`src/rtl/stage_sequencer_if.sv`:
```
// Control/status bundle between the stage sequencer and its controlling FSM.
// The controller drives the master side; the sequencer sits on the slave side.
interface stage_sequencer_if #(
  parameter int unsigned NUM_STAGES = 6,
  parameter int unsigned DWELL_W    = 4,
  parameter int unsigned IDX_W      = $clog2(NUM_STAGES)
);
  logic                  start;
  logic                  advance;
  logic                  abort;
  logic                  loop_en;
  logic [DWELL_W-1:0]    dwell;
  logic [NUM_STAGES-1:0] stage;
  logic [IDX_W-1:0]      stage_idx;
  logic                  busy;
  logic                  done;
  logic                  wrap;

  modport master (
    output start, advance, abort, loop_en, dwell,
    input  stage, stage_idx, busy, done, wrap
  );

  modport slave (
    input  start, advance, abort, loop_en, dwell,
    output stage, stage_idx, busy, done, wrap
  );
endinterface

```
`src/rtl/stage_sequencer.sv`:
```
// One-hot stage sequencer: walks a token through NUM_STAGES enables on qualified
// advance strobes, with per-stage dwell, optional looping and abort.
module stage_sequencer #(
  parameter int unsigned NUM_STAGES = 6,
  parameter int unsigned DWELL_W    = 4,
  parameter int unsigned IDX_W      = $clog2(NUM_STAGES)
) (
  input  logic               clk,
  input  logic               rst_n,
  stage_sequencer_if.slave   bus
);

  typedef enum logic [0:0] {StIdle, StRun} state_e;

  state_e                state_q, state_d;
  logic [NUM_STAGES-1:0] stage_q, stage_d;
  logic [IDX_W-1:0]      stage_idx_q, stage_idx_d;
  logic                  busy_q, busy_d;
  logic                  done_q, done_d;
  logic                  wrap_q, wrap_d;
  logic [DWELL_W-1:0]    cnt_q, cnt_d;
  logic [DWELL_W-1:0]    dwell_cap_q, dwell_cap_d;
  logic                  loop_cap_q, loop_cap_d;

  logic dwell_hit;
  logic last_stage;
  logic stage_exit;

  assign dwell_hit  = (cnt_q == dwell_cap_q);
  assign last_stage = stage_q[NUM_STAGES-1];
  assign stage_exit = (state_q == StRun) && bus.advance && dwell_hit;

  // State register
  always_ff @(posedge clk or negedge rst_n) begin
    if (!rst_n) begin
      state_q <= StIdle;
    end else begin
      state_q <= state_d;
    end
  end

  // Next-state logic; abort dominates everything
  always_comb begin
    state_d = state_q;
    unique case (state_q)
      StIdle: begin
        if (!bus.abort && bus.start) state_d = StRun;
      end
      StRun: begin
        if (bus.abort) begin
          state_d = StIdle;
        end else if (stage_exit && last_stage && !loop_cap_q) begin
          state_d = StIdle;
        end
      end
      default: state_d = StIdle;
    endcase
  end

  // Registered outputs and datapath next values
  always_comb begin
    stage_d     = stage_q;
    stage_idx_d = stage_idx_q;
    busy_d      = busy_q;
    done_d      = 1'b0;
    wrap_d      = 1'b0;
    cnt_d       = cnt_q;
    dwell_cap_d = dwell_cap_q;
    loop_cap_d  = loop_cap_q;

    if (bus.abort) begin
      stage_d     = '0;
      stage_idx_d = '0;
      busy_d      = 1'b0;
      cnt_d       = '0;
    end else begin
      unique case (state_q)
        StIdle: begin
          if (bus.start) begin
            dwell_cap_d = bus.dwell;
            loop_cap_d  = bus.loop_en;
            stage_d     = NUM_STAGES'(1);
            stage_idx_d = '0;
            busy_d      = 1'b1;
            cnt_d       = '0;
          end
        end
        StRun: begin
          if (bus.advance) begin
            if (!dwell_hit) begin
              cnt_d = cnt_q + DWELL_W'(1);
            end else begin
              cnt_d = '0;
              if (!last_stage) begin
                stage_d     = {stage_q[NUM_STAGES-2:0], 1'b0};
                stage_idx_d = stage_idx_q + IDX_W'(1);
              end else if (loop_cap_q) begin
                stage_d     = NUM_STAGES'(1);
                stage_idx_d = '0;
                wrap_d      = 1'b1;
              end else begin
                stage_d     = '0;
                stage_idx_d = '0;
                busy_d      = 1'b0;
                done_d      = 1'b1;
              end
            end
          end
        end
        default: begin
          stage_d     = '0;
          stage_idx_d = '0;
          busy_d      = 1'b0;
          cnt_d       = '0;
        end
      endcase
    end
  end

  always_ff @(posedge clk or negedge rst_n) begin
    if (!rst_n) begin
      stage_q     <= '0;
      stage_idx_q <= '0;
      busy_q      <= 1'b0;
      done_q      <= 1'b0;
      wrap_q      <= 1'b0;
      cnt_q       <= '0;
      dwell_cap_q <= '0;
      loop_cap_q  <= 1'b0;
    end else begin
      stage_q     <= stage_d;
      stage_idx_q <= stage_idx_d;
      busy_q      <= busy_d;
      done_q      <= done_d;
      wrap_q      <= wrap_d;
      cnt_q       <= cnt_d;
      dwell_cap_q <= dwell_cap_d;
      loop_cap_q  <= loop_cap_d;
    end
  end

  assign bus.stage     = stage_q;
  assign bus.stage_idx = stage_idx_q;
  assign bus.busy      = busy_q;
  assign bus.done      = done_q;
  assign bus.wrap      = wrap_q;

endmodule

```
`src/flat_wrapper.sv`:
```
// flat-port wrapper written by rule: the top's interface ports become plain ports
module stage_sequencer_flat 
#(
  parameter int unsigned NUM_STAGES = 6,
  parameter int unsigned DWELL_W    = 4,
  parameter int unsigned IDX_W      = $clog2(NUM_STAGES)
)
  (clk, rst_n, bus_start, bus_advance, bus_abort, bus_loop_en, bus_dwell, bus_stage, bus_stage_idx, bus_busy, bus_done, bus_wrap);
  stage_sequencer_if #(.NUM_STAGES(NUM_STAGES), .DWELL_W(DWELL_W), .IDX_W(IDX_W)) bus_i ();
  input  logic clk;
  input  logic rst_n;
  input wire logic [$bits(bus_i.start)-1:0] bus_start;
  input wire logic [$bits(bus_i.advance)-1:0] bus_advance;
  input wire logic [$bits(bus_i.abort)-1:0] bus_abort;
  input wire logic [$bits(bus_i.loop_en)-1:0] bus_loop_en;
  input wire logic [$bits(bus_i.dwell)-1:0] bus_dwell;
  output wire logic [$bits(bus_i.stage)-1:0] bus_stage;
  output wire logic [$bits(bus_i.stage_idx)-1:0] bus_stage_idx;
  output wire logic [$bits(bus_i.busy)-1:0] bus_busy;
  output wire logic [$bits(bus_i.done)-1:0] bus_done;
  output wire logic [$bits(bus_i.wrap)-1:0] bus_wrap;
  assign bus_i.start = bus_start;
  assign bus_i.advance = bus_advance;
  assign bus_i.abort = bus_abort;
  assign bus_i.loop_en = bus_loop_en;
  assign bus_i.dwell = bus_dwell;
  assign bus_stage = bus_i.stage;
  assign bus_stage_idx = bus_i.stage_idx;
  assign bus_busy = bus_i.busy;
  assign bus_done = bus_i.done;
  assign bus_wrap = bus_i.wrap;
  stage_sequencer #(.NUM_STAGES(NUM_STAGES), .DWELL_W(DWELL_W), .IDX_W(IDX_W)) u_core (.clk(clk), .rst_n(rst_n), .bus(bus_i));
endmodule
```
`config.mk`:
```
export PLATFORM = asap7
export DESIGN_NAME = stage_sequencer_flat
export DESIGN_NICKNAME = d
export VERILOG_FILES = /design/src/rtl/stage_sequencer_if.sv /design/src/rtl/stage_sequencer.sv /design/src/flat_wrapper.sv
export SDC_FILE = /design/constraint.sdc
export NUM_CORES = 1
export LEC_CHECK = 0
export BUFFER_PORTS_ARGS = -buffer_cell BUFx2_ASAP7_75t_R
export CAP_MARGIN = 0
export CORE_MARGIN = 2.5
export CORE_UTILIZATION = 60
export CORNER = TC
export CTS_CLUSTER_DIAMETER = 30
export DETAILED_ROUTE_END_ITERATION = 16
export GPL_TIMING_DRIVEN = 0
export PLACE_DENSITY = 0.85
export SKIP_CTS_REPAIR_TIMING = 1
export SLEW_MARGIN = 10
export SYNTH_ARGS = -nofsm -noshare
export SYNTH_HDL_FRONTEND = slang
export SYNTH_SLANG_ARGS = --single-unit
```
`constraint.sdc`:
```
# times in ps, capacitances in fF
create_clock -name clk -period 498 [get_ports clk]
set_input_delay 24.9 -clock clk [delete_from_list [all_inputs] [get_ports clk]]
set_output_delay 24.9 -clock clk [all_outputs]
set_load 1 [all_outputs]
```
==> impl_metrics.env, run 1 <==
export IMPL_status="complete, no violations"
export IMPL_start_util_pct=63.5
export IMPL_ios=22
export IMPL_post_dp_hpwl_um=264
export IMPL_grt_usage_pct=3.76
export IMPL_drt_wl_total_um=338
export IMPL_hp_start="bus_abort"
export IMPL_finalMaxSlewViolations=0
export IMPL_synthArstFlopShare_pct=100
export IMPL_worstHoldEndpoint="u_core.bus.stage[0]"
export IMPL_drive_gt1_share_pct=32.7
export IMPL_ant_nets=0
export IMPL_root_buffer="BUFx2"
export IMPL_clock_sinks=22
export IMPL_io_buffer_count=21
export IMPL_p_leak_nw=14.8
export IMPL_n_antenna_cell=0
export IMPL_grt_overflow_total=0
export IMPL_post_drt_wl_per_cell_um=1.62
export IMPL_grt_busiest_layer="M2"
export IMPL_start_kind="register"
export IMPL_htreeDepth=1
export IMPL_dominantRegCellSynth="DFFASRHQNx1"
export IMPL_syn_inst=117
export IMPL_synth_seq_cells=22
export IMPL_first_iter_violations=61
export IMPL_hold_path_class="in -> reg"
export IMPL_grt_pass1_vias=1110
export IMPL_crit_chain="XOR2x2 -> OR4x1 -> BUFx6f -> OR3x2 -> OAI22x1"
export IMPL_worstPathMaxFanout=10
export IMPL_area_growth_pct=26.0
export IMPL_dr_pass1_iters=2
export IMPL_vias=1229
export IMPL_dieWidth_um=10.4
export IMPL_cts_made_buffers=3
export IMPL_yosysUniqueCellTypes=28
export IMPL_cp_end_kind="register"
export IMPL_m3_usage_pct=7.04
export IMPL_globalRoutem4Util_pct=2.50
export IMPL_hold_ws_ps=2.24
export IMPL_period_needed_ps=279
export IMPL_max_stage_delay_ps=88
export IMPL_fin_skew_ps=3.93
export IMPL_path_clk_slew_ps=37
export IMPL_regArea_um2=8.34
export IMPL_fillCellCount=146
export IMPL_finalSetupTns_ps=0
export IMPL_cts_buffer_depth=2
export IMPL_nets=182
export IMPL_syn_cell_area_um2=17.4
export IMPL_vias_per_cell=5.88
export IMPL_row_count=19
export IMPL_max_slew_margin_rel_pct=77.1
export IMPL_cp_slowest_cell="DFFASRHQNx1"
export IMPL_gp_congestion=0.479
export IMPL_yosysWarnings=1
export IMPL_setup_viol=0
export IMPL_grt_pass1_wl_um=538
export IMPL_final_hold_viol_count=0
export IMPL_rsz0062_at_grt="no"
export IMPL_cts_tree="built"
export IMPL_dieArea_um2=108
export IMPL_avgSynthCellArea_um2=0.149
export IMPL_die_height_um=10.4
export IMPL_r2r_start="u_core.cnt_q[0]"
export IMPL_finalNonFillerCells=209
export IMPL_max_freq_mhz=3590
export IMPL_fp_coreArea_um2=27.4
export IMPL_clk_latency_ps=48
export IMPL_worst_pin_slew_ps=73.4
export IMPL_finalCritPeriodShare_pct=56.0
export IMPL_r2r_end="u_core.bus.stage[5]"
export IMPL_ys_seq_area_share_pct=47.9
export IMPL_arrival_ps=308
export IMPL_required_ps=527
export IMPL_multi_input_area_um2=7.74
export IMPL_grt_max_degree=23
export IMPL_m2_usage_pct=7.64
export IMPL_cap_violations=0
export IMPL_vdd_drop_max_uv=2280
export IMPL_hold_path_depth=3
export IMPL_r2r_worst_path_cells=5
export IMPL_crit_type="reg -> reg"
export IMPL_worstSetupStartpoint="u_core.cnt_q[0]"
export IMPL_place_inst=197
export IMPL_power_density_nw_per_um2=4580
export IMPL_drc=0
export IMPL_r2r_slack_ps=219
[power by group]
group          switching, mW  internal, mW
registers            0.00439        0.0381
clock network         0.0156        0.0130
logic                 0.0156        0.0139
[area by class of cell]
class	count	share of cell area (%)
Tie cell	22	4.38
Inverter	17	3.39
Multi-Input combinational cell	71	35.3
Timing Repair Buffer	29	9.63
Sequential cell	22	38.0
Buffer	6	2.52
Tap cell	38	5.05
Clock buffer	4	1.79
[logic make-up (layout without fill, tap and decap cells)]
kind of cell	Yosys count	in the layout	share of synthesized area [%]
compound gates	27	27	18.6
xor+xnor	4	4	3.68
buf+inv	23	56	7.45
flops	22	22	47.9
other cells	1	22	0.251
simple gates	40	40	22.2
[layer usage]
layer | routed length [um] | up-vias
M1 | - | 482
M2 | 116 | 648
M3 | 163 | 86
M4 | 50 | 13
M5 | 9 | 0
M6 | 0 | 0
M7 | 0 | -
[per-stage QoR]
stage          worst slack (ps)  cell area, um^2  power [mW]  utilization, %
2_1_floorplan               235             18.3      0.0659               -
3_3_place_gp                226             21.0      0.0713            76.5
3_5_place_dp                225             21.0      0.0719            76.5
4_1_cts                     220             21.4      0.0995            77.9
5_1_grt                     213             22.0       0.104            80.1
6_report                    219             22.0       0.101            80.1
[Yosys cell counts, types with 2 or more instances]
cell | n | share of area [%]
AND2x2 | 3 | 1.5
AND3x1 | 6 | 3.0
AO21x1 | 7 | 3.5
BUFx2 | 2 | 0.84
BUFx3 | 3 | 1.5
DFFASRHQNx1 | 22 | 48
INVx1 | 17 | 4.3
NAND2x1 | 6 | 3.0
NOR2x1 | 7 | 3.5
NOR3x1 | 2 | 1.8
OA211x2 | 3 | 2.0
OA21x2 | 2 | 1.2
OAI21x1 | 5 | 3.3
OAI22x1 | 6 | 5.0
OR2x2 | 3 | 1.5
OR3x1 | 4 | 2.0
OR4x1 | 4 | 2.3
OR5x1 | 2 | 1.3
XOR2x2 | 4 | 3.7
[sequential cells by signal (all words and copies together), names as in the netlist]
name and cells:
u_core.bus.stage 6, u_core.cnt_q 4, u_core.bus.wrap 1, u_core.bus.stage_idx 3, u_core.loop_cap_q 1, u_core.dwell_cap_q 4, u_core.bus.done 1, u_core.bus.busy 1
u_core.state_q 1
[critical path, delay by kind of cell (launching register included)]
family	cells	cell delay, ps
AOI/OAI and AO/OA	1	19
xor gates and xnor gates	1	38
buffers and inverters	1	26
DFF	1	88
and+or+nand+nor	2	88
[worst max path at each step]
stage,slack [ps],depth (start not counted),endpoint
2_1_floorplan,235,5,u_core.bus.stage[5]
3_3_place_gp,226,5,u_core.bus.done
3_5_place_dp,225,5,u_core.bus.stage[5]
4_1_cts,220,5,u_core.bus.stage[5]
5_1_grt,213,5,u_core.bus.stage[5]
6_report,219,5,u_core.bus.stage[5]
[placed cells by master, fill, tap and decap left out, drive strengths merged, types with 3 or more instances in the layout]
cell type   n
AND3        6
AO21        7
NAND2       6
OR2         3
DFFASRHQN  22
OAI21       5
OAI22       6
NOR2        7
XOR2        4
AND2        3
OR3         5
INV        17
OA211       3
TIEHI      22
BUF        39
OR4         4
Power figures use the tool's default switching activity.
==> run 2: changes to the inputs <==
--- a/config.mk
+++ b/config.mk
@@ -8,12 +8,12 @@
 export BUFFER_PORTS_ARGS = -buffer_cell BUFx2_ASAP7_75t_R
 export CAP_MARGIN = 0
 export CORE_MARGIN = 2.5
-export CORE_UTILIZATION = 60
+export CORE_UTILIZATION = 56
 export CORNER = TC
 export CTS_CLUSTER_DIAMETER = 30
 export DETAILED_ROUTE_END_ITERATION = 16
 export GPL_TIMING_DRIVEN = 0
-export PLACE_DENSITY = 0.85
+export PLACE_DENSITY = 0.8
 export SKIP_CTS_REPAIR_TIMING = 1
 export SLEW_MARGIN = 10
 export SYNTH_ARGS = -nofsm -noshare
==> constraint.sdc (replaced) <==
# times in ps, capacitances in fF
create_clock -name clk -period 260 [get_ports clk]
set_input_delay 13 -clock clk [delete_from_list [all_inputs] [get_ports clk]]
set_output_delay 13 -clock clk [all_outputs]
set_load 1 [all_outputs]
==> run 2 against run 1 <==
Against the previous run:
- the flow now finishes with violations (negative hold slack, negative setup slack)
- sequential power grew 90%
- critical endpoint unchanged
- flip-flop and latch count stayed put
- die area grew 3.7%
- worst setup slack worse by 220 ps
- core utilization is 3.0 points higher
- critical path type unchanged
==> impl_metrics.env, run 2 (synthesized netlist as in run 1, its figures left out) <==
export IMPL_p_clk_share_pct=26.8
export IMPL_place_inst=197
export IMPL_grt_pass1_wl_um=519
export IMPL_largest_reg_flops=6
export IMPL_finalCritPeriodShare_pct=101
export IMPL_p_leak_nw=17.4
export IMPL_fp_coreArea_um2=28.3
export IMPL_grt_usage_pct=3.53
export IMPL_rsz0062_at_grt="yes"
export IMPL_mostFrequentLayoutCell="BUFx2"
export IMPL_start_util_pct=61.7
export IMPL_vdd_drop_max_uv=5310
export IMPL_area_growth_pct=34.6
export IMPL_path_clk_slew_ps=37
export IMPL_multi_input_area_um2=7.74
export IMPL_pwr_share_comb_pct=33.6
export IMPL_cts_made_buffers=3
export IMPL_htreeDepth=1
export IMPL_r2r_end="u_core.bus.stage[5]"
export IMPL_r2r_worst_path_cells=5
export IMPL_clock_sinks=22
export IMPL_worst_pin_slew_ps=96.7
export IMPL_ios=22
export IMPL_post_dp_hpwl_um=256
export IMPL_p_int_mw=0.133
export IMPL_root_buffer="BUFx2"
export IMPL_power_density_nw_per_um2=8680
export IMPL_period_needed_ps=262
export IMPL_status="complete, but fails checks"
export IMPL_crit_type="reg -> reg"
export IMPL_vias_per_cell=6.02
export IMPL_r2r_start="u_core.cnt_q[1]"
export IMPL_hold_ws_ps=-0.847
export IMPL_drt_wl_total_um=364
export IMPL_r2r_slack_ps=-2
export IMPL_worst_slack_ps=-1.87
export IMPL_setup_viol=4
export IMPL_switching_power_mw=0.0704
export IMPL_gp_congestion=0.486
export IMPL_post_drt_wl_per_cell_um=1.61
export IMPL_final_hold_viol_count=3
export IMPL_dieArea_um2=112
export IMPL_drive_gt1_share_pct=38.8
export IMPL_vias=1361
export IMPL_grt_overflow_total=0
export IMPL_required_ps=288
export IMPL_cts_buffer_depth=2
export IMPL_finalMaxSlewViolations=0
export IMPL_cts_tree="built"
export IMPL_dieWidth_um=10.6
export IMPL_p_seq_share_pct=39.6
export IMPL_nets=199
export IMPL_max_freq_mhz=3820
export IMPL_n_antenna_cell=0
export IMPL_swShare_pct=34.6
export IMPL_hold_path_class="in -> async"
export IMPL_dr_pass1_iters=2
export IMPL_row_count=19
export IMPL_cp_end_kind="register"
export IMPL_arrival_ps=290
export IMPL_drc=0
export IMPL_finalNonFillerCells=226
export IMPL_most_common_layout_cells="39 x BUFx2, 22 x DFFASRHQNx1, 22 x TIEHIx1"
export IMPL_ant_nets=0
export IMPL_regArea_um2=8.34
export IMPL_clk_latency_ps=48
export IMPL_first_iter_violations=11
export IMPL_failed_checks="negative hold slack, negative setup slack"
export IMPL_max_slew_margin_rel_pct=69.8
export IMPL_grt_max_degree=23
export IMPL_cap_violations=0
export IMPL_grt_pass1_vias=1090
export IMPL_fin_skew_ps=4.81
export IMPL_fillCellCount=130
export IMPL_start_kind="register"
export IMPL_io_buffer_count=21
export IMPL_worstPathMaxFanout=7
export IMPL_die_height_um=10.6
-- run 2: changes by cell type in the layout (fill, tap and decap cells not counted) --
cell | previous run | this run
BUFx2 | 34 | 39
BUFx3 | 3 | 13
BUFx4f | 0 | 1
BUFx6f | 1 | 2
-- run 2: layout make-up --
cell class / instances / area share [%]
Buffer: 6 / 2.49
Clock buffer: 4 / 1.68
Inverter: 17 / 3.17
Multi-Input combinational cell: 71 / 33.0
Sequential cell: 22 / 35.6
Tap cell: 38 / 4.72
Tie cell: 22 / 4.10
Timing Repair Buffer: 46 / 15.3
-- run 2: worst max-delay path, cell delays in order, from the launching register on --
cell,delay [ps]
DFFASRHQNx1,74
XOR2x2,35
OR4x1,44
BUFx6f,24
OR3x2,45
OAI22x1,17
-- run 2: layer usage --
metal	wire (um)	up-vias	share of wire, %	track usage, %
M7	0	-	0	0
M6	0	0	0	0
M5	8	0	2.2	0.912
M4	47	11	13	2.38
M3	182	91	50	6.45
M2	125	743	34	7.56
M1	-	516	-	-
-- run 2: power by group through the flow --
stage	combinational [mW]	clock, mW	sequential [mW]
floorplan	0.0438	0	0.0824
global placement	0.0530	0	0.0835
finish	0.0684	0.0546	0.0807
detailed placement	0.0537	0	0.0838
CTS	0.0538	0.0546	0.0814
global route	0.0712	0.0580	0.0811
-- run 2: worst max path at each step --
stage,from,end,slack (ps),depth (start not counted)
2_1_floorplan,u_core.cnt_q[0],u_core.bus.wrap,-0.8,5
3_3_place_gp,u_core.cnt_q[0],u_core.bus.done,-12,5
3_5_place_dp,u_core.cnt_q[0],u_core.bus.done,-13,5
4_1_cts,u_core.cnt_q[0],u_core.bus.stage[5],-16,5
5_1_grt,u_core.cnt_q[1],u_core.bus.stage[5],-7,5
6_report,u_core.cnt_q[1],u_core.bus.stage[5],-2,5
-- run 2: stage by stage --
| step | area [um^2] | TNS, ps | power, mW | worst slack, ps | util, % |
|---|---|---|---|---|---|
| after global placement | 21.0 | -66.8 | 0.137 | -12.3 | 74.3 |
| final | 23.5 | -4.61 | 0.204 | -1.87 | 83.0 |
| after global routing | 23.5 | -47.4 | 0.210 | -6.96 | 83.0 |
| after CTS | 21.4 | -117 | 0.190 | -16.4 | 75.6 |
| after floorplan | 18.3 | -0.847 | 0.126 | -0.847 | - |
| after detailed placement | 21.0 | -76.1 | 0.137 | -13.4 | 74.3 |
